Note: the PDK is modified. The flow below ran on IHP SG13G2 with a modified .lib file, in which the cells' delays, pin capacitances and power were randomly rescaled. The results are therefore not those of the original IHP SG13G2. The other PDK files (.lef, .gds, wire RC) are unchanged.

==> config.mk <==
export PLATFORM = ihp-sg13g2
export DESIGN_NAME = spi_io_expander_flat
export DESIGN_NICKNAME = d
export VERILOG_FILES = /design/src/rtl/spi_io_expander_pkg.sv /design/src/rtl/spi_io_expander_if.sv /design/src/rtl/spi_io_expander_frontend.sv /design/src/rtl/spi_io_expander.sv /design/src/flat_wrapper.sv
export SDC_FILE = /design/constraint.sdc
export NUM_CORES = 1
export LEC_CHECK = 0
export ABC_AREA = 1
export BUFFER_PORTS_ARGS = -buffer_cell sg13g2_buf_1
export CAP_MARGIN = 15
export CORE_AREA = 20 20 129 175
export CTS_BUF_LIST = sg13g2_buf_4
export CTS_CLUSTER_SIZE = 8
export DETAILED_ROUTE_END_ITERATION = 8
export DIE_AREA = 0 0 149 195
export HOLD_SLACK_MARGIN = 0.05
export LIB_FILES = /design/modified/sg13g2_stdcell_typ_1p20V_25C.lib
export PLACE_DENSITY = 0.69
export SYNTH_ARGS = -nofsm -noshare
export SYNTH_HDL_FRONTEND = slang
export SYNTH_HIERARCHICAL = 1
export SYNTH_SLANG_ARGS = --single-unit
==> constraint.sdc <==
create_clock -name clk -period 3.6 [get_ports clk]
set_clock_uncertainty 0.2 [all_clocks]
set_input_delay 0 -clock clk [delete_from_list [all_inputs] [get_ports clk]]
set_output_delay 0 -clock clk [all_outputs]
set_load 0.005 [all_outputs]
==> src/rtl/spi_io_expander_pkg.sv <==
// spi_io_expander_pkg: register map regions, command layout and frame states
package spi_io_expander_pkg;
    localparam logic [2:0] REG_OUT   = 3'h0;
    localparam logic [2:0] REG_DIR   = 3'h1;
    localparam logic [2:0] REG_IN    = 3'h2;
    localparam logic [2:0] REG_IMASK = 3'h3;
    localparam logic [2:0] REG_ISTAT = 3'h4;
    localparam int RW_BIT = 7;
    typedef enum logic [1:0] {IDLE, CMD, DATA} state_t;
endpackage

==> src/rtl/spi_io_expander_if.sv <==
// spi_io_expander_if: SPI pin bundle between a bus master and the expander
interface spi_io_expander_if;
    logic ss;
    logic sclk;
    logic mosi;
    logic miso;
    logic miso_oe;
    modport master (output ss, sclk, mosi, input miso, miso_oe);
    modport slave (input ss, sclk, mosi, output miso, miso_oe);
endinterface

==> src/rtl/spi_io_expander_frontend.sv <==
// spi_frontend: oversampled SPI pins, sclk edge detect and byte-wide rx/tx shifting
module spi_frontend #(
    parameter int CPOL = 0,
    parameter int CPHA = 0,
    parameter int SYNC_STAGES = 2
) (
    input  logic       clk,
    input  logic       rst,
    input  logic       ss,
    input  logic       sclk,
    input  logic       mosi,
    input  logic       tx_load,
    input  logic [7:0] tx_byte,
    output logic       miso,
    output logic       active,
    output logic       byte_valid,
    output logic [7:0] byte_data
);
    logic [SYNC_STAGES-1:0] ss_sync, sclk_sync, mosi_sync;
    logic sclk_prev, armed, lead, trail, sample, shift;
    logic [2:0] cnt;
    logic [6:0] rx;
    logic [7:0] tx;

    // armed stays low until ss is seen high, so a frame cut by reset is never resumed
    assign active = armed & ~ss_sync[SYNC_STAGES-1];
    assign lead = sclk_sync[SYNC_STAGES-1] != sclk_prev && sclk_sync[SYNC_STAGES-1] != 1'(CPOL);
    assign trail = sclk_sync[SYNC_STAGES-1] != sclk_prev && sclk_sync[SYNC_STAGES-1] == 1'(CPOL);
    assign sample = CPHA != 0 ? trail : lead;
    assign shift = CPHA != 0 ? lead : trail;
    assign byte_data = {rx, mosi_sync[SYNC_STAGES-1]};
    assign byte_valid = active && sample && cnt == 3'd7;

    always_ff @(posedge clk or negedge rst) begin
        if (!rst) begin
            ss_sync <= '0;
            sclk_sync <= {SYNC_STAGES{1'(CPOL)}};
            mosi_sync <= '0;
            sclk_prev <= 1'(CPOL);
            armed <= 1'b0;
            cnt <= '0;
            rx <= '0;
            tx <= '0;
            miso <= 1'b0;
        end else begin
            ss_sync <= {ss_sync[SYNC_STAGES-2:0], ss};
            sclk_sync <= {sclk_sync[SYNC_STAGES-2:0], sclk};
            mosi_sync <= {mosi_sync[SYNC_STAGES-2:0], mosi};
            sclk_prev <= sclk_sync[SYNC_STAGES-1];
            armed <= armed | ss_sync[SYNC_STAGES-1];
            if (!active) begin
                cnt <= '0;
                rx <= '0;
                tx <= '0;
                miso <= 1'b0;
            end else begin
                if (sample) begin
                    rx <= byte_data[6:0];
                    cnt <= cnt + 3'd1;
                end
                if (tx_load)
                    tx <= tx_byte;
                else if (shift)
                    {miso, tx} <= {tx, 1'b0};
            end
        end
    end
endmodule

==> src/rtl/spi_io_expander.sv <==
// spi_io_expander: SPI-slave GPIO expander with per-pin direction and masked pin-change irq
module spi_io_expander
    import spi_io_expander_pkg::*;
#(
    parameter int WIDTH = 8,
    parameter int CPOL = 0,
    parameter int CPHA = 0,
    parameter int SYNC_STAGES = 2
) (
    input  logic             clk,
    input  logic             rst,
    spi_io_expander_if.slave spi,
    input  logic [WIDTH-1:0] gpio_in,
    output logic [WIDTH-1:0] gpio_out,
    output logic [WIDTH-1:0] gpio_oe,
    output logic             irq
);
    localparam int NB = WIDTH / 8;

    state_t state_q, state_d;
    logic active, byte_valid, tx_load, rw_q, we;
    logic [7:0] byte_data, tx_byte;
    logic [6:0] addr_q, rd_addr;
    logic [SYNC_STAGES-1:0][WIDTH-1:0] in_sync;
    logic [WIDTH-1:0] out_q, dir_q, imask_q, istat_q, in_prev, bmask, wbits, rd_word;

    spi_frontend #(.CPOL(CPOL), .CPHA(CPHA), .SYNC_STAGES(SYNC_STAGES)) u_frontend (
        .clk(clk),
        .rst(rst),
        .ss(spi.ss),
        .sclk(spi.sclk),
        .mosi(spi.mosi),
        .tx_load(tx_load),
        .tx_byte(tx_byte),
        .miso(spi.miso),
        .active(active),
        .byte_valid(byte_valid),
        .byte_data(byte_data)
    );

    assign spi.miso_oe = active;
    assign gpio_out = out_q;
    assign gpio_oe = dir_q;

    always_comb begin
        state_d = !active ? IDLE : state_q == IDLE ? CMD : state_q == CMD && byte_valid ? DATA : state_q;
        we = state_q == DATA && byte_valid && rw_q;
        tx_load = byte_valid && state_q != IDLE;
        // the next byte out is fetched while the current one completes
        rd_addr = state_q == CMD ? byte_data[6:0] : addr_q + 7'd1;
        for (int b = 0; b < NB; b++)
            bmask[8*b +: 8] = {8{addr_q[3:0] == 4'(b)}};
        wbits = {NB{byte_data}} & bmask;
        rd_word = rd_addr[6:4] == REG_OUT ? out_q :
                  rd_addr[6:4] == REG_DIR ? dir_q :
                  rd_addr[6:4] == REG_IN ? in_sync[SYNC_STAGES-1] :
                  rd_addr[6:4] == REG_IMASK ? imask_q :
                  rd_addr[6:4] == REG_ISTAT ? istat_q : '0;
        tx_byte = rd_addr[3:0] < 4'(NB) ? 8'(rd_word >> {rd_addr[3:0], 3'b000}) : 8'h00;
    end

    always_ff @(posedge clk or negedge rst) begin
        if (!rst) begin
            state_q <= IDLE;
            rw_q <= 1'b0;
            addr_q <= '0;
            out_q <= '0;
            dir_q <= '0;
            imask_q <= '0;
            istat_q <= '0;
            in_sync <= '0;
            in_prev <= '0;
            irq <= 1'b0;
        end else begin
            state_q <= state_d;
            in_sync <= {in_sync[SYNC_STAGES-2:0], gpio_in};
            in_prev <= in_sync[SYNC_STAGES-1];
            if (state_q == CMD && byte_valid) begin
                rw_q <= byte_data[RW_BIT];
                addr_q <= byte_data[6:0];
            end
            if (state_q == DATA && byte_valid)
                addr_q <= addr_q + 7'd1;
            out_q <= we && addr_q[6:4] == REG_OUT ? (out_q & ~bmask) | wbits : out_q;
            dir_q <= we && addr_q[6:4] == REG_DIR ? (dir_q & ~bmask) | wbits : dir_q;
            imask_q <= we && addr_q[6:4] == REG_IMASK ? (imask_q & ~bmask) | wbits : imask_q;
            // set is ORed in after the clear so a coincident pin change wins
            istat_q <= (istat_q & ~(we && addr_q[6:4] == REG_ISTAT ? wbits : '0)) | (in_sync[SYNC_STAGES-1] ^ in_prev);
            irq <= |(istat_q & imask_q);
        end
    end
endmodule

==> src/flat_wrapper.sv <==
// flat-port wrapper written by rule: the top's interface ports become plain ports
module spi_io_expander_flat import spi_io_expander_pkg::*;
#(
    parameter int WIDTH = 8,
    parameter int CPOL = 0,
    parameter int CPHA = 0,
    parameter int SYNC_STAGES = 2
)
  (clk, rst, gpio_in, gpio_out, gpio_oe, irq, spi_ss, spi_sclk, spi_mosi, spi_miso, spi_miso_oe);
  spi_io_expander_if spi_i ();
  input  logic clk;
  input  logic rst;
  input  logic [WIDTH-1:0] gpio_in;
  output logic [WIDTH-1:0] gpio_out;
  output logic [WIDTH-1:0] gpio_oe;
  output logic irq;
  input wire logic [$bits(spi_i.ss)-1:0] spi_ss;
  input wire logic [$bits(spi_i.sclk)-1:0] spi_sclk;
  input wire logic [$bits(spi_i.mosi)-1:0] spi_mosi;
  output wire logic [$bits(spi_i.miso)-1:0] spi_miso;
  output wire logic [$bits(spi_i.miso_oe)-1:0] spi_miso_oe;
  assign spi_i.ss = spi_ss;
  assign spi_i.sclk = spi_sclk;
  assign spi_i.mosi = spi_mosi;
  assign spi_miso = spi_i.miso;
  assign spi_miso_oe = spi_i.miso_oe;
  spi_io_expander #(.WIDTH(WIDTH), .CPOL(CPOL), .CPHA(CPHA), .SYNC_STAGES(SYNC_STAGES)) u_core (.clk(clk), .rst(rst), .spi(spi_i), .gpio_in(gpio_in), .gpio_out(gpio_out), .gpio_oe(gpio_oe), .irq(irq));
endmodule
==> ihp-sg13g2_excerpts/config.mk <==
# Some lines of ihp-sg13g2/config.mk
# A value set with ?= is a default, which the design's own settings replace.
export DONT_USE_CELLS += \
sg13g2_lgcp_1 \
sg13g2_sighold \
sg13g2_slgcp_1 \
sg13g2_dfrbp_2
export IO_PLACER_V ?= Metal2
export IO_PLACER_H ?= Metal3
export CORE_MARGIN ?= 17.5
export PLACE_DENSITY ?= 0.65
export MIN_ROUTING_LAYER    ?= Metal2
export MAX_ROUTING_LAYER    ?= Metal5
==> ihp-sg13g2_excerpts/tech.lef <==
# Some lines of ihp-sg13g2/lef/sg13g2_tech.lef
LAYER Metal2
  TYPE ROUTING ;
  DIRECTION VERTICAL ;
  PITCH 0.48 ;
  WIDTH 0.20 ;
END Metal2
LAYER Metal3
  TYPE ROUTING ;
  DIRECTION HORIZONTAL ;
  PITCH 0.42 ;
  WIDTH 0.20 ;
END Metal3
LAYER Metal4
  TYPE ROUTING ;
  DIRECTION VERTICAL ;
  PITCH 0.48 ;
  WIDTH 0.20 ;
END Metal4
LAYER Metal5
  TYPE ROUTING ;
  DIRECTION HORIZONTAL ;
  PITCH 0.42 ;
  WIDTH 0.20 ;
END Metal5
# Some lines of ihp-sg13g2/lef/sg13g2_stdcell.lef
SITE CoreSite
  CLASS CORE ;
  SIZE 0.48 BY 3.78 ;
END CoreSite
==> ihp-sg13g2_excerpts/setRC.tcl <==
# Some lines of ihp-sg13g2/setRC.tcl
# kohm/um and pF/um, for estimates until the routed wires are extracted.
set_layer_rc -layer Metal2 -resistance 2.53519E-03 -capacitance 1.69121E-04
set_layer_rc -layer Metal3 -resistance 1.54329E-03 -capacitance 1.82832E-04
set_layer_rc -layer Metal4 -resistance 6.31424E-04 -capacitance 1.66454E-04
set_layer_rc -layer Metal5 -resistance 6.84051E-04 -capacitance 8.57431E-05
set_wire_rc -signal -resistance 2.07259E-03 -capacitance 1.73072E-04
set_wire_rc -clock -resistance 2.48603E-03 -capacitance 1.44812E-04
==> ihp-sg13g2_excerpts/modified/cells.lib <==
/* Modified .lib (not the original IHP SG13G2 values) */
/* An excerpt, not the whole library; the values are the modified ones that the flow read. Cells:
   for some kinds of gate, the type with the most instances after synthesis of run 1. Some cells of
   the worst setup path after synthesis of run 1 are included. Some of that path's arcs have their
   delay table, with only the index points near the path's slews and loads. Where several tables fit
   an arc's edges, the slowest sets its delay; tables that set no delay on this path are left out.
   Further tables are examples, with their first few index points only. Everything else is left out.
   */
/* /design/modified/sg13g2_stdcell_typ_1p20V_25C.lib (modified) */
library (sg13g2_stdcell_typ_1p20V_25C) {
  delay_model : table_lookup;
  capacitive_load_unit (1,pf);
  leakage_power_unit : "1pW";
  time_unit : "1ns";
  voltage_unit : "1V";
  nom_voltage : 1.2;
  power_lut_template (POWER_7x7ds1) {
    variable_1 : input_transition_time;
    variable_2 : total_output_net_capacitance;
  }
  lu_table_template (TIMING_DELAY_7x7ds1) {
    variable_1 : input_net_transition;
    variable_2 : total_output_net_capacitance;
  }
  power_lut_template (passive_POWER_7x1ds1) {
    variable_1 : input_transition_time;
  }
  cell (sg13g2_a21oi_1) {
    area : 9.072;
    cell_leakage_power : 178.584;
    pin (Y) {
      direction : "output";
      function : "!((A1*A2)+B1)";
      timing () {
        related_pin : "A1";
        timing_sense : negative_unate;
        timing_type : combinational;
        cell_rise (TIMING_DELAY_7x7ds1) {
          index_1 ("0.0186, 0.0966, 0.174");
          index_2 ("0.001, 0.0234, 0.039");
          values ( \
            "0.0455029, 0.173342, 0.260674", \
            "0.0704684, 0.204827, 0.29257", \
            "0.0841345, 0.231298, 0.320158" \
          );
        }
      }
    }
    pin (A1) {
      direction : "input";
      capacitance : 0.00274267;
    }
    pin (A2) {
      direction : "input";
      capacitance : 0.00277504;
    }
    pin (B1) {
      direction : "input";
      capacitance : 0.00261924;
    }
  }
  cell (sg13g2_and2_1) {
    area : 9.072;
    pin (X) {
      direction : "output";
      function : "(A*B)";
      timing () {
        related_pin : "A";
        timing_sense : positive_unate;
        timing_type : combinational;
        cell_rise (TIMING_DELAY_7x7ds1) {
          index_1 ("0.0186, 0.0966, 0.174");
          index_2 ("0.001, 0.0234, 0.039");
          values ( \
            "0.0391155, 0.0796984, 0.105483", \
            "0.0581074, 0.0992645, 0.125004", \
            "0.0705705, 0.112215, 0.138088" \
          );
        }
      }
    }
    pin (A) {
      direction : "input";
      capacitance : 0.00259341;
    }
    pin (B) {
      direction : "input";
      capacitance : 0.00258684;
    }
  }
  cell (sg13g2_and3_1) {
    area : 12.7008;
    cell_leakage_power : 285.991;
    pin (X) {
      direction : "output";
      function : "(A*B*C)";
    }
    pin (A) {
      direction : "input";
      capacitance : 0.00258643;
    }
    pin (B) {
      direction : "input";
      capacitance : 0.0025647;
    }
    pin (C) {
      direction : "input";
      capacitance : 0.00257293;
    }
  }
  cell (sg13g2_buf_4) {
    area : 14.5152;
    pin (X) {
      direction : "output";
      function : "A";
      timing () {
        related_pin : "A";
        timing_sense : positive_unate;
        timing_type : combinational;
        cell_fall (TIMING_DELAY_7x7ds1) {
          index_1 ("0.0186, 0.0966");
          index_2 ("0.001, 0.0936");
          values ( \
            "0.0655668, 0.132978", \
            "0.104837, 0.173308" \
          );
        }
      }
    }
    pin (A) {
      direction : "input";
      capacitance : 0.00381321;
    }
  }
  cell (sg13g2_buf_8) {
    area : 23.5872;
    cell_leakage_power : 1205.28;
    pin (X) {
      direction : "output";
      function : "A";
    }
    pin (A) {
      direction : "input";
      capacitance : 0.00882275;
    }
  }
  cell (sg13g2_dfrbpq_1) {
    area : 48.9888;
    cell_leakage_power : 1138.45;
    pin (Q) {
      direction : "output";
      function : "IQ";
      timing () {
        related_pin : "CLK";
        timing_sense : non_unate;
        timing_type : rising_edge;
        cell_rise (TIMING_DELAY_7x7ds1) {
          index_1 ("0.0186, 0.0966");
          index_2 ("0.001, 0.0234");
          values ( \
            "0.161001, 0.228203", \
            "0.199699, 0.267493" \
          );
        }
      }
    }
    pin (CLK) {
      direction : "input";
      capacitance : 0.00204956;
      internal_power () {
        rise_power (passive_POWER_7x1ds1) {
          index_1 ("0.0186, 0.0966, 0.174");
          values ( \
            "0.0110468, 0.0106605, 0.0106869" \
          );
        }
      }
    }
    pin (D) {
      direction : "input";
      capacitance : 0.00105052;
    }
    pin (RESET_B) {
      direction : "input";
      capacitance : 0.00376413;
    }
    ff (IQ,IQN) {
      clear : "RESET_B'";
      clocked_on : "CLK";
      next_state : "D";
    }
  }
  cell (sg13g2_inv_1) {
    area : 5.4432;
    cell_leakage_power : 79.384;
    pin (Y) {
      direction : "output";
      function : "!(A)";
      timing () {
        related_pin : "A";
        timing_sense : negative_unate;
        timing_type : combinational;
        cell_fall (TIMING_DELAY_7x7ds1) {
          index_1 ("0.0186, 0.0966, 0.174, 0.3294");
          index_2 ("0.001, 0.0234");
          values ( \
            "0.0143163, 0.0519467", \
            "0.0285726, 0.084852", \
            "0.0362929, 0.109364", \
            "0.046057, 0.146045" \
          );
        }
      }
    }
    pin (A) {
      direction : "input";
      capacitance : 0.00260938;
    }
  }
  cell (sg13g2_nand2_1) {
    area : 7.2576;
    cell_leakage_power : 129.993;
    pin (Y) {
      direction : "output";
      function : "!(A*B)";
    }
    pin (A) {
      direction : "input";
      capacitance : 0.00305909;
    }
    pin (B) {
      direction : "input";
      capacitance : 0.00315681;
    }
  }
  cell (sg13g2_nand4_1) {
    area : 10.8864;
    pin (Y) {
      direction : "output";
      function : "!(A*B*C*D)";
      timing () {
        related_pin : "A";
        timing_sense : negative_unate;
        timing_type : combinational;
        cell_fall (TIMING_DELAY_7x7ds1) {
          index_1 ("0.0186, 0.0966, 0.174");
          index_2 ("0.001, 0.0234");
          values ( \
            "0.062285, 0.257469", \
            "0.0907793, 0.293756", \
            "0.110856, 0.329992" \
          );
        }
      }
    }
    pin (A) {
      direction : "input";
      capacitance : 0.00304329;
    }
    pin (B) {
      direction : "input";
      capacitance : 0.00319096;
    }
    pin (C) {
      direction : "input";
      capacitance : 0.00321081;
    }
    pin (D) {
      direction : "input";
      capacitance : 0.0031793;
    }
  }
  cell (sg13g2_nor2_1) {
    area : 7.2576;
    cell_leakage_power : 162.53;
    pin (Y) {
      direction : "output";
      function : "!(A+B)";
      internal_power () {
        related_pin : "B";
        rise_power (POWER_7x7ds1) {
          index_1 ("0.0186, 0.0966");
          index_2 ("0.001, 0.0234, 0.039");
          values ( \
            "0.00367142, 0.00435812, 0.00436224", \
            "0.00353431, 0.00394181, 0.00400019" \
          );
        }
      }
    }
    pin (A) {
      direction : "input";
      capacitance : 0.00252376;
    }
    pin (B) {
      direction : "input";
      capacitance : 0.00242282;
    }
  }
  cell (sg13g2_nor3_1) {
    area : 9.072;
    pin (Y) {
      direction : "output";
      function : "!(A+B+C)";
      timing () {
        related_pin : "C";
        timing_sense : negative_unate;
        timing_type : combinational;
        cell_rise (TIMING_DELAY_7x7ds1) {
          index_1 ("0.0186, 0.0966, 0.174");
          index_2 ("0.001, 0.0234, 0.039");
          values ( \
            "0.0489233, 0.227754, 0.34934", \
            "0.0711359, 0.253935, 0.375998", \
            "0.085794, 0.280926, 0.402711" \
          );
        }
      }
    }
    pin (A) {
      direction : "input";
      capacitance : 0.00249911;
    }
    pin (B) {
      direction : "input";
      capacitance : 0.00250848;
    }
    pin (C) {
      direction : "input";
      capacitance : 0.00240597;
    }
  }
  cell (sg13g2_o21ai_1) {
    area : 9.072;
    cell_leakage_power : 227.952;
    pin (Y) {
      direction : "output";
      function : "!((A1+A2)*B1)";
      timing () {
        related_pin : "B1";
        timing_sense : negative_unate;
        timing_type : combinational;
        when : "(!A1 * A2)";
        cell_fall (TIMING_DELAY_7x7ds1) {
          index_1 ("0.0186, 0.0966");
          index_2 ("0.001, 0.0234");
          values ( \
            "0.0225941, 0.0928115", \
            "0.0379758, 0.12203" \
          );
        }
      }
      internal_power () {
        related_pin : "B1";
        rise_power (POWER_7x7ds1) {
          index_1 ("0.0186, 0.0966, 0.174");
          index_2 ("0.001, 0.0234, 0.039");
          values ( \
            "0.00279635, 0.00364434, 0.00363175", \
            "0.00254311, 0.00325461, 0.00331896", \
            "0.00278794, 0.00301576, 0.00324091" \
          );
        }
      }
    }
    pin (A1) {
      direction : "input";
      capacitance : 0.00236009;
    }
    pin (A2) {
      direction : "input";
      capacitance : 0.00233842;
    }
    pin (B1) {
      direction : "input";
      capacitance : 0.00224674;
    }
  }
  cell (sg13g2_xnor2_1) {
    area : 14.5152;
    cell_leakage_power : 245.406;
    pin (Y) {
      direction : "output";
      function : "!(A^B)";
      timing () {
        related_pin : "A";
        timing_sense : non_unate;
        timing_type : combinational;
        cell_rise (TIMING_DELAY_7x7ds1) {
          index_1 ("0.0186, 0.0966");
          index_2 ("0.001, 0.0234, 0.039");
          values ( \
            "0.0549401, 0.188279, 0.27911", \
            "0.0827572, 0.220769, 0.311968" \
          );
        }
      }
    }
    pin (A) {
      direction : "input";
      capacitance : 0.0053407;
    }
    pin (B) {
      direction : "input";
      capacitance : 0.00483389;
    }
  }
}
(results with the modified .lib)
# ---- After elaboration in Yosys (flattened, before gate mapping)
# Cells that the tools add are included.
dict set report word_totals {
  word_cells 100
  out_inout_bits 19
  register_bits 94
  inputBits 13
}
dict set report classes {
  n_reduce_logical 20
  addsub 2
  n_shift 1
  mux 23
  order_cmp 1
  n_bitwise 17
  eq_ne 16
}
# op n
set op_table {}
lappend op_table {{8-bit 2-to-1 mux} 10}
lappend op_table {{8-bit AND} 6}
lappend op_table {{7-bit 2-to-1 mux} 5}
lappend op_table {{8-bit bitwise OR} 4}
lappend op_table {{8-bit NOT} 2}
lappend op_table {{1-bit logical AND} 12}
lappend op_table {{3-bit by 2-bit == test with 1-bit output (second input constant)} 3}
lappend op_table {{3-bit == test (second input constant)} 3}
lappend op_table {{8-bit OR reduction} 1}
lappend op_table {{8-bit by 7-bit >> shifter with 8-bit output} 1}
lappend op_table {{8-bit bitwise XOR} 1}
lappend op_table {{7-bit by 1-bit adder with 7-bit output (second input constant)} 1}
lappend op_table {{3-bit by 1-bit == test with 1-bit output (second input constant)} 2}
lappend op_table {{3-bit zero test} 2}
lappend op_table {{2-bit 2-to-1 mux} 3}
lappend op_table {{3-bit 2-to-1 mux} 2}
lappend op_table {{2-bit != test (second input constant)} 3}
lappend op_table {{3-bit != test (second input constant)} 2}
lappend op_table {{4-bit zero test} 1}
lappend op_table {{4-bit by 1-bit less-than comparator with 1-bit output (second input constant)} 1}
lappend op_table {{2-bit nonzero test} 2}
lappend op_table {{3-bit by 1-bit adder with 3-bit output (second input constant)} 1}
lappend op_table {{1-bit 2-to-1 mux} 3}
lappend op_table {{2-bit by 1-bit == test with 1-bit output (second input constant)} 1}
lappend op_table {{7 further kinds} 8}

# ---- Depth between registers and ports, before layout
# Gate-level depths: netlist of run 1.
dict set report logic_depth {
  ltp_word 12
  depth_mapped 17
  ltp_nobuf 16
}

# ---- Modules after synthesis
# The synthesis of run 1 kept the hierarchy.
# mod seq_area_each_um2 n_inst cells_each area_per_inst_um2
set modules_own_cells {}
lappend modules_own_cells {spi_io_expander 3282.2 1 358 5978.1}
lappend modules_own_cells {spi_frontend 1322.7 1 122 2146.4}

# ---- Least setup slack after synthesis of run 1
# Ideal clock, no wire load.
dict set report synth_timing {
  kind {flip-flop to flip-flop}
  from {register u_core.u_frontend.armed}
  to {register u_core.dir_q[6], in the netlist u_core/gpio_oe[6]}
  t_required_ns 3.278
  setup_slack_ns 2.083
  stages_incl_launch_ff 14
  synth_period_minus_slack_ns 1.517
  arrival_time_ns 1.195
  setup_time_ns 0.122
  path_cell_list {dfrbpq_1 > inv_1 > nor2_2 > inv_1 > nor3_1 > inv_1 > nor3_2 > and2_1 > nand4_1 > nor3_1 > inv_1 > buf_4 > nand2_1 > o21ai_1}
}
dict set report synth_via {
  elab_chain_len 6
}
# element line
set synth_lines {}
lappend synth_lines {{start: declaration} spi_io_expander_frontend.sv:20} ;# logic sclk_prev, armed, lead, trail, sample, shift;
lappend synth_lines {{start signal: assignment} spi_io_expander_frontend.sv:50} ;# armed <= armed | ss_sync[SYNC_STAGES-1];
lappend synth_lines {{1-bit AND} spi_io_expander_frontend.sv:26} ;# assign active = armed & ~ss_sync[SYNC_STAGES-1];
lappend synth_lines {{1-bit logical AND (2 in series)} spi_io_expander_frontend.sv:32} ;# assign byte_valid = active && sample && cnt == 3'd7;
lappend synth_lines {{net u_core.byte_valid} spi_io_expander.sv:21} ;# logic active, byte_valid, tx_load, rw_q, we;
lappend synth_lines {{1-bit logical AND (2 in series)} spi_io_expander.sv:47} ;# we = state_q == DATA && byte_valid && rw_q;
lappend synth_lines {{1-bit logical AND} spi_io_expander.sv:85} ;# dir_q <= we && addr_q[6:4] == REG_DIR ? (dir_q & ~bmask) | wbits : dir_q;
lappend synth_lines {{end signal: assignment} spi_io_expander.sv:85}
lappend synth_lines {{end: declaration} spi_io_expander.sv:25} ;# logic [WIDTH-1:0] out_q, dir_q, imask_q, istat_q, in_prev, bmask, wbits, rd_word;
# The timed path passes the listed nets, and every way through them passes these cells.
# A chain may end at the register's enable or synchronous reset.

# ---- Final worst setup path of run 1
dict set report layout_timing {
  from {register u_core.u_frontend.sclk_sync[1]}
  to {register u_core.dir_q[3], in the netlist u_core/gpio_oe[3]}
}
dict set report layout_via {
  elab_chain_len 7
}
# element line
set layout_lines {}
lappend layout_lines {{start: declaration} spi_io_expander_frontend.sv:19} ;# logic [SYNC_STAGES-1:0] ss_sync, sclk_sync, mosi_sync;
lappend layout_lines {{start signal: assignment} spi_io_expander_frontend.sv:37} ;# sclk_sync <= {SYNC_STAGES{1'(CPOL)}};
lappend layout_lines {{start signal: assignment} spi_io_expander_frontend.sv:47} ;# sclk_sync <= {sclk_sync[SYNC_STAGES-2:0], sclk};
lappend layout_lines {{1-bit != test} spi_io_expander_frontend.sv:27} ;# assign lead = sclk_sync[SYNC_STAGES-1] != sclk_prev && sclk_sync[SYNC_STAGES-1] != 1'(CPOL);
lappend layout_lines {{1-bit logical AND *} spi_io_expander_frontend.sv:27}
lappend layout_lines {{1-bit logical AND * (2 in series)} spi_io_expander_frontend.sv:32}
lappend layout_lines {{net u_core.byte_valid} spi_io_expander.sv:21}
lappend layout_lines {{1-bit logical AND * (2 in series)} spi_io_expander.sv:47}
lappend layout_lines {{1-bit logical AND *} spi_io_expander.sv:85}
# Mark *: on every way through the listed nets, which the timed path passes. The rest lies on a longest branch.

# ---- Use of the excerpt's cells after synthesis of run 1
# cell n area_um2
set synth_cell_usage {}
lappend synth_cell_usage {dfrbpq_1 94 4604.9}
lappend synth_cell_usage {nor2_1 72 522.5}
lappend synth_cell_usage {o21ai_1 66 598.8}
lappend synth_cell_usage {inv_1 61 332.0}
lappend synth_cell_usage {nand2_1 48 348.4}
lappend synth_cell_usage {and3_1 32 406.4}
lappend synth_cell_usage {a21oi_1 13 117.9}
lappend synth_cell_usage {xnor2_1 10 145.2}
lappend synth_cell_usage {buf_8 6 141.5}
lappend synth_cell_usage {buf_4 5 72.6}
lappend synth_cell_usage {and2_1 5 45.4}
lappend synth_cell_usage {nor3_1 4 36.3}
lappend synth_cell_usage {nand4_1 3 32.7}
lappend synth_cell_usage {{other types (11)} 61 719.9}
lappend synth_cell_usage {{all cells} 480 8124.5}

# ---- Slew, load and delay along the worst setup path after synthesis of run 1
# Ideal clock, no wire load.
dict set report synth_path_start {
  kind {flip-flop to flip-flop}
  launch_clock_arrival_ns 0.0000
}
# cell arc edges in_slew_ns fanout load_cap_pF arc_delay_ns
set synth_arcs {}
lappend synth_arcs {dfrbpq_1 {CLK to Q} {rise to rise} 0.0000 9 0.0220 0.2146}
lappend synth_arcs {inv_1 {A to Y} {rise to fall} 0.1006 1 0.0045 0.0380}
lappend synth_arcs {nor2_2 {B to Y} {fall to rise} 0.0258 6 0.0226 0.0891}
lappend synth_arcs {inv_1 {A to Y} {rise to fall} 0.0986 3 0.0094 0.0501}
lappend synth_arcs {nor3_1 {A to Y} {fall to rise} 0.0356 2 0.0059 0.1124}
lappend synth_arcs {inv_1 {A to Y} {rise to fall} 0.1024 2 0.0067 0.0438}
lappend synth_arcs {nor3_2 {C to Y} {fall to rise} 0.0305 6 0.0160 0.1049}
lappend synth_arcs {and2_1 {A to X} {rise to rise} 0.1206 2 0.0064 0.0719}
lappend synth_arcs {nand4_1 {A to Y} {rise to fall} 0.0250 3 0.0093 0.1370}
lappend synth_arcs {nor3_1 {C to Y} {fall to rise} 0.1527 1 0.0027 0.0959}
lappend synth_arcs {inv_1 {A to Y} {rise to fall} 0.0839 7 0.0217 0.0756}
lappend synth_arcs {buf_4 {A to X} {fall to fall} 0.0590 10 0.0237 0.1026}
lappend synth_arcs {nand2_1 {A to Y} {fall to rise} 0.0358 1 0.0023 0.0342}
lappend synth_arcs {o21ai_1 {B1 to Y} {rise to fall} 0.0304 1 0.0011 0.0251}
dict set report synth_capture {
  arrival_time_ns 1.1951
  t_required_ns 3.2779
  setup_slack_ns 2.0828
}

(results with the modified .lib)
==> results of run 1 <==
[through the flow]
stage / cells / cell area (um2) / utilization, % / power (uW) / setup WS, ps
after detailed placement: 524 / 8305 / 50.63 / 1480 / 1692
after floorplan: 480 / 8125 / - / 1458 / 2083
after global placement: 524 / 8305 / 50.63 / 1479 / 1709
final: 580 / 9166 / 55.89 / 1984 / 1663
after global routing: 580 / 9166 / 55.89 / 2036 / 1415
after CTS: 580 / 9166 / 55.89 / 1996 / 1673
[state kept, by name, indices dropped and copies added (netlist names), 8 cells and up]
| register | flops |
|---|---|
| u_core/in_sync | 16 |
| u_core/gpio_oe | 8 |
| u_core/gpio_out | 8 |
| u_core/imask_q | 8 |
| u_core/in_prev | 8 |
| u_core/istat_q | 8 |
| u_core/u_frontend/tx | 8 |
[placed cells by master (no fill, tap or decap), drive strengths merged]
cell / n
dfrbpq: 94
nor2: 81
buf: 80
o21ai: 66
inv: 65
nand2: 48
dlygate4sd3: 37
and3: 32
and4: 20
a21oi: 13
xnor2: 10
a22oi: 10
nor2b: 9
and2: 5
nor3: 5
nand4: 3
nand2b: 1
nand3: 1
[final timing paths]
check,startpoint,endpoint,slack (ps)
hold reg to reg,u_core/in_sync[9],u_core/in_prev[1],50
min in group asynchronous,rst,u_core/u_frontend/mosi_sync[0],120
setup / recovery,u_core/u_frontend/sclk_sync[1],u_core/gpio_oe[3],1660
setup reg to reg,u_core/u_frontend/sclk_sync[1],u_core/gpio_oe[3],1660
hold / removal,u_core/in_sync[9],u_core/in_prev[1],50
max in group asynchronous,rst,u_core/u_frontend/sclk_sync[1],2350
[layout make-up]
type / instances / area [um2]
clock buffers: 17 / 246.8
clock inverters: 2 / 10.89
fillers: 909 / 7236
inverters: 63 / 346.6
multi-input cells: 304 / 2896
flip-flops and latches: 94 / 4605
repair buffers: 100 / 1061
[layer usage]
| layer | GRT usage, % | up-vias |
|---|---|---|
| Metal1 | - | 1853 |
| Metal2 | 18.72 | 1590 |
| Metal3 | 9.346 | 105 |
| Metal4 | 0.1086 | 4 |
| Metal5 | 0 | - |
[kinds of logic after synthesis]
family	share of synthesized area, %
AO/OA/AOI/OAI	10.16
flip-flops	56.68
buffers and inverters	7.682
AND/OR/NAND/NOR	23.69
XOR/XNOR	1.787
[worst reg2reg max path, stage by stage (launching register included)]
cell	delay [ps]
dfrbpq_1	200
nand2_1	140
nor2_1	110
inv_1	50
nor3_1	110
inv_1	50
nor3_2	140
and2_1	80
nand4_1	180
nor3_1	110
inv_1	80
buf_1	110
buf_1	160
nand2_1	60
o21ai_1	30
[power by group through the flow]
stage | logic (uW) | registers (uW) | clock network, uW
floorplan | 35.1 | 1420 | 0
global placement | 53.5 | 1420 | 0
detailed placement | 54.5 | 1430 | 0
CTS | 93.9 | 1410 | 494
global route | 101 | 1410 | 528
finish | 93.7 | 1410 | 482
[cells in the mapped netlist]
master	instances
and3_1	32
inv_2	2
a22oi_1	10
and4_1	20
nor2b_1	1
inv_1	61
o21ai_1	66
dfrbpq_1	94
nand4_1	3
buf_1	5
nor2_2	9
nor3_2	1
a21oi_1	13
nor3_1	4
nor2_1	72
buf_4	5
nand2_1	48
xnor2_1	10
nand3_1	1
nor2b_2	8
buf_8	6
and2_1	5
buf_2	3
nand2b_1	1
==> impl_metrics.ini, run 1 <==
[outcome]
status = finished with violations
violations = max-fanout violations

[die]
tapCellCount = 0
ios = 32
initial_core_util_pct = 49.54
die_h_um = 195
fp.dieArea_um2 = 29060
coreArea_um2 = 16400
fp.dieW_um = 149
rows = 40

[job]
drv_cap = 0

[worst_setup_path]
worst_path_max_delay_cell = dfrbpq_1
worst_r2r_path_depth = 14
required_ps = 3590
critPathLaunchType = register
worstPathArrival_ps = 1930
worst-path-buf-inv = 5
crit_top_cell = inv_1
path_delay_family = simple AND/OR/NAND/NOR gates
cp-end-kind = register
path_cells = nand2_1 -> nor2_1 -> inv_1 -> nor3_1 -> inv_1 -> nor3_2 -> and2_1 -> nand4_1 -> nor3_1 -> inv_1 -> buf_1 -> buf_1 -> nand2_1 -> o21ai_1
criticalPathCategory = reg2reg
cp_max_fo = 8
cp.depth = 14
max_stage_delay_ps = 200

[pwr]
power_frac_comb_pct = 4.7
leakage_uw = 0.8434
p_sw_uw = 218.6
p_int_uw = 1765
power_density_nw_per_um2 = 216.5
peakVddDrop_uv = 1713
pwr-share-seq_pct = 71.0
clockPowerShare_pct = 24.3
sw_frac_of_total_pct = 11.02

[drt]
top_layer_used = Metal5
drt_wl_total_um = 13890
first_iter_violations = 203
ant_nets = 0
vias_per_cell = 6.124
metal2Wirelength_um = 7478
drc = 0
wl_per_cell_um = 23.94
wl_metal4_um = 955
drtPass1Iterations = 5
route.vias.total = 3552
wl_metal3_um = 5421

[cells_and_area]
drive_above_1_share_pct = 6.379
nets = 593
area_growth_pct = 12.82
antennaDiodeCount = 0

[clocking]
clkTransAtPathRegs_ps = 50
insertion_delay_ps = 300
clockBufferDepth = 2
cts_htree_levels = 4
hold_buffers = 37
cts_tree = built
numCtsBuffers = 17
cts_sinks = 94
cts_resized = 0
cts_root_buf = buf_4
post_cts.repair.setup_buffers = 0

[sta]
slew_violations = 0
period_needed_ps = 1937
hold_viol = 0
holdWs_ps = 45.60
drv_fanout = 1
worstMarginPinSlew_ps = 288.0
setup_viol = 0
fin_setup_tns_ps = 0
period_share_pct = 53.82
rsz0062_at_grt = false
fmax_ghz = 0.5161
slew_headroom_pct = 88.52

[placed_design]
hpwl_um = 10740
port_buffers = 31
place_congestion = 0.4901

[global_route]
antenna_found_initial = 0
grt_use_total_pct = 6.790
grt_pass1_vias = 3379
grt_pass1_wl_um = 22200
grt_overflow_total = 0
grt_max_degree = 17

[synth]
synth-seq-cells = 94
synth_area_leaders = dfrbpq_1 (57%), o21ai_1 (7.4%), nor2_1 (6.4%), and3_1 (5.0%), nand2_1 (4.3%)
synth_top_cell_area_share_pct = 56.68
syn_nets = 493
yosysWarnings = 5
postSynthCellCount = 480
synth.avg_cell_area_um2 = 16.93
synth_area_um2 = 8125
synth_largest_area_cell = dfrbpq_1
seq_area_frac_synth_pct = 56.68
synthDistinctLibCells = 24

[hold_path]
whs_path_depth = 0
min_path_type = reg2reg
No activity file was read; power rests on OpenSTA's default activity.
==> run 2, diff against run 1 <==
==> constraint.sdc (replaced) <==
create_clock -name clk -period 1.8 [get_ports clk]
set_clock_uncertainty 0.2 [all_clocks]
set_input_delay 0 -clock clk [delete_from_list [all_inputs] [get_ports clk]]
set_output_delay 0 -clock clk [all_outputs]
set_load 0.005 [all_outputs]
(results with the modified .lib)
==> impl_metrics.ini, run 2 (synthesis results as in run 1) <==
[outcome]
status = finished with violations
violations = max-fanout violations

[hold_path]
hp-start = u_core/in_sync[10]
min_path_type = reg2reg

[sta]
hold_viol = 0
rsz0062_at_grt = false
fmax_ghz = 0.6005
fin_setup_tns_ps = 0
slew_headroom_pct = 88.00
slew_violations = 0
period_share_pct = 92.52
setup_viol = 0
period_needed_ps = 1665
finalWorstSetupSlack_ps = 134.7
worstMarginPinSlew_ps = 301.0
drv_fanout = 1

[worst_setup_path]
critPathLaunchType = register
cp_max_fo = 8
r2r_start = u_core/addr_q[3]
cp-end-kind = register
criticalPathCategory = reg2reg
worstPathArrival_ps = 1660
startpoint = u_core/addr_q[3]
required_ps = 1790
max_stage_delay_ps = 260
path_cells = and4_1 -> and2_1 -> nor2_2 -> o21ai_1 -> buf_2 -> buf_2 -> and4_1 -> nor2_1 -> inv_1 -> nor2_1 -> nor2b_2 -> and4_1 -> nor2_1 -> o21ai_1
worst_path_max_delay_cell = dfrbpq_1

[global_route]
antenna_found_initial = 0
use_metal4_pct = 0
top_usage_layer = Metal2
grt_pass1_wl_um = 22870
gr-usage-metal2_pct = 19.06
grt_use_total_pct = 7.089
grt_pass1_vias = 3550
grt_overflow_total = 0
grt_max_degree = 17
grtUsagemetal3_pct = 10.23

[pwr]
pwr-share-seq_pct = 70.7
sw_frac_of_total_pct = 11.34
p_sw_uw = 451.5
power_density_nw_per_um2 = 432.7
power_frac_comb_pct = 4.7
peakVddDrop_uv = 4666
p_int_uw = 3528
leakage_uw = 0.8324
clockPowerShare_pct = 24.5

[drt]
wl_per_cell_um = 24.51
first_iter_violations = 185
drc = 0
wl_metal4_um = 452
vias_per_cell = 6.052
metal2Wirelength_um = 8066
drt_wl_total_um = 14270
drtPass1Iterations = 4
ant_nets = 0
wl_metal3_um = 5740
route.vias.total = 3522

[clocking]
clockBufferDepth = 2
clkTransAtPathRegs_ps = 50
insertion_delay_ps = 320
cts_htree_levels = 4
cts_tree = built
cts_root_buf = buf_4
numCtsBuffers = 17
cts_sinks = 94

[placed_design]
hpwl_um = 10840
port_buffers = 31
placed_cell_area_um2 = 8323
dpl_worst_slack_ps = 59.38
place_congestion = 0.4885

[cells_and_area]
mostFrequentLayoutCells = dfrbpq_1 (94), nor2_1 (71), o21ai_1 (66)
top_register = u_core/in_sync
fill_cells = 937
drive_above_1_share_pct = 7.904
final_common_cell = dfrbpq_1
final_area_um2 = 9199
area_growth_pct = 13.22
largest_register_ffs = 16
nets = 595
antennaDiodeCount = 0

[die]
rows = 40
fp.dieW_um = 149
ios = 32
tapCellCount = 0
fp.dieArea_um2 = 29060
initial_core_util_pct = 49.54
die_h_um = 195
coreArea_um2 = 16400

[job]
drv_cap = 0
run 2: stage by stage:
step / cells / total power [uW] / hold slack, ps / utilization, %
global route: 582 / 4103 / 64.51 / 56.08
CTS: 581 / 4002 / 52.13 / 55.90
finish: 582 / 3980 / 46.98 / 56.08
floorplan: 480 / 2917 / -166.8 / -
detailed placement: 526 / 2961 / -113.8 / 50.74
global placement: 526 / 2957 / -114.0 / 50.74
run 2: routing by layer:
metal   part of all wire (%)  up-vias
Metal3                    40       93
Metal4                   3.2        2
Metal2                    57     1575
Metal1                     -     1852
Metal5                 0.042        -
run 2: worst paths after layout:
kind                                                        to  depth (start not counted)  slack [ps]
worst max-delay path                   u_core/u_frontend/tx[7]                         14         130
worst min-delay path                         u_core/in_prev[2]                          0          50
worst max register to register         u_core/u_frontend/tx[7]                         14         130
worst min register to register               u_core/in_prev[2]                          0          50
max in group asynchronous       u_core/u_frontend/sclk_sync[1]                          4         640
min in group asynchronous                    u_core/gpio_oe[2]                          2         230
run 2: power by group through the flow:
stage / Clock (uW) / Combinational (uW) / Sequential (uW)
after global routing: 1090 / 203 / 2810
final: 976 / 188 / 2820
after CTS: 1000 / 187 / 2810
after floorplan: 0 / 70.2 / 2850
after global placement: 0 / 108 / 2850
after detailed placement: 0 / 111 / 2850
run 2: worst max-delay path: cells and delay by family, from the launching register on:
kind                   cells  cell delay [ps]
buffers and inverters      3              320
AO/OA/AOI/OAI              2              170
flip-flops                 1              260
AND/OR/NAND/NOR            9              600
run 2: what timing repair did:
action,in CTS,in global routing
setup endpoints to repair,0,32
endpoints found under the hold margin,28,0
gates resized for setup,0,6
hold buffers,36,0
setup buffers,0,1
run 2: final cells by class:
| cell class | count | area, um2 | share of cell area (%) |
|---|---|---|---|
| Sequential cell | 94 | 4605 | 50.06 |
| Multi-Input combinational cell | 304 | 2907 | 31.60 |
| Timing Repair Buffer | 102 | 1083 | 11.78 |
| Inverter | 63 | 346.6 | 3.767 |
| Clock buffer | 17 | 246.8 | 2.682 |
| Clock inverter | 2 | 10.89 | 0.1183 |
==> run 3, diff against run 2 <==
--- a/config.mk
+++ b/config.mk
@@ -8,14 +8,14 @@
 export ABC_AREA = 1
 export BUFFER_PORTS_ARGS = -buffer_cell sg13g2_buf_1
 export CAP_MARGIN = 15
-export CORE_AREA = 20 20 129 175
+export CORE_AREA = 20 20 119 161
 export CTS_BUF_LIST = sg13g2_buf_4
 export CTS_CLUSTER_SIZE = 8
 export DETAILED_ROUTE_END_ITERATION = 8
-export DIE_AREA = 0 0 149 195
+export DIE_AREA = 0 0 139 181
 export HOLD_SLACK_MARGIN = 0.05
 export LIB_FILES = /design/modified/sg13g2_stdcell_typ_1p20V_25C.lib
-export PLACE_DENSITY = 0.69
+export PLACE_DENSITY = 0.81
 export SYNTH_ARGS = -nofsm -noshare
 export SYNTH_HDL_FRONTEND = slang
 export SYNTH_HIERARCHICAL = 1
(results with the modified .lib)
==> impl_metrics.ini, run 3 (synthesis results as in run 1) <==
[die]
tapCellCount = 0
coreArea_um2 = 13390
fp.dieArea_um2 = 25160
rows = 36
ios = 32
initial_core_util_pct = 60.68
fp.dieW_um = 139
die_h_um = 181

[drt]
drtPass1Iterations = 5
ant_nets = 0
drt_wl_total_um = 14090
drc = 0
first_iter_violations = 291
route.vias.total = 3830
vias_per_cell = 6.415
wl_per_cell_um = 23.60

[placed_design]
port_buffers = 31
place_congestion = 0.4851
dpl_worst_slack_ps = 39.75
hpwl_um = 10470

[clocking]
numCtsBuffers = 17
cts_tree = built
clkTransAtPathRegs_ps = 50
cts_root_buf = buf_4
cts_sinks = 94
cts_htree_levels = 4
insertion_delay_ps = 310
clockBufferDepth = 2

[worst_setup_path]
worst_path_max_delay_cell = dfrbpq_1
max_stage_delay_ps = 240
path_delay_family = simple AND/OR/NAND/NOR gates
worst-path-buf-inv = 3
path_cells = and4_1 -> and2_1 -> nor2_2 -> o21ai_1 -> buf_1 -> buf_2 -> and4_1 -> nor2_1 -> inv_1 -> nor2_1 -> nor2b_2 -> and4_1 -> nor2_1 -> o21ai_1
criticalPathCategory = reg2reg
critPathLaunchType = register
required_ps = 1780
worstPathArrival_ps = 1700
cp-end-kind = register
reg2reg_setup_slack_ps = 80
cp_max_fo = 8

[sta]
period_share_pct = 95.35
drv_fanout = 1
slew_headroom_pct = 88.15
hold_viol = 0
period_needed_ps = 1716
slew_violations = 0
fmax_ghz = 0.5827
worstMarginPinSlew_ps = 297.0
finalWorstSetupSlack_ps = 83.74
fin_setup_tns_ps = 0
setup_viol = 0

[outcome]
status = finished with violations
violations = max-fanout violations

[cells_and_area]
drive_above_1_share_pct = 7.705
antennaDiodeCount = 0
final_common_cell = dfrbpq_1
top_register = u_core/in_sync
nets = 610
mostFrequentLayoutCells = dfrbpq_1 (93), buf_1 (75), nor2_1 (71)
area_growth_pct = 14.67
largest_register_ffs = 16

[hold_path]
min_path_type = reg2reg

[job]
drv_cap = 0

[global_route]
antenna_found_initial = 0
grt_pass1_wl_um = 22550
grt_use_total_pct = 7.989
grt_max_degree = 17
grt_overflow_total = 0
grt_pass1_vias = 3488

[pwr]
power_density_nw_per_um2 = 427.5
leakage_uw = 0.5302
peakVddDrop_uv = 3500
## run 3: layout make-up
type                    instances  area (um2)
clock buffers                  17       246.8
flip-flops and latches         94        4607
repair buffers                117        1199
inverters                      63       346.6
clock inverters                 2       10.89
multi-input cells             304        2907
fillers                       647        4073
## run 3: stage by stage
stage,cell area [um2],power (uW),util [%],hold WS (ps),cells
global placement,8350,2959,62.36,-114.1,529
detailed placement,8357,2964,62.41,-113.8,530
finish,9317,3983,69.58,41.10,597
global route,9317,4086,69.58,65.34,597
floorplan,8125,2917,-,-166.8,480
CTS,9219,3997,68.85,51.33,586
## run 3: path summary, 6_finish.rpt
check,startpoint,end,cells after the start
max,u_core/addr_q[1],u_core/u_frontend/tx[7],14
min,u_core/in_sync[11],u_core/in_prev[3],0
max reg2reg,u_core/addr_q[1],u_core/u_frontend/tx[7],14
min reg2reg,u_core/in_sync[11],u_core/in_prev[3],0
max in group asynchronous,rst,u_core/u_frontend/ss_sync[1],5
min in group asynchronous,rst,u_core/u_frontend/mosi_sync[0],2
## run 3: repair_timing
| item | 4_1_cts | 5_1_grt |
|---|---|---|
| resized for setup | 0 | 6 |
| setup buffers | 0 | 11 |
| hold endpoints to repair | 52 | 0 |
| setup endpoints to repair | 0 | 30 |
| hold buffers | 37 | 0 |
## run 3: power by group
| part | internal, uW | total [uW] | switching (uW) |
|---|---|---|---|
| Clock | 601 | 967 | 366 |
| Combinational | 132 | 199 | 66.3 |
| Sequential | 2800 | 2820 | 13.5 |
## run 3: routing by layer
metal	GRT usage (%)	wire, um	up-vias
Metal4	0	1061	0
Metal2	22.80	7581	1759
Metal1	-	-	1890
Metal3	10.65	5448	181
Metal5	0	0	-
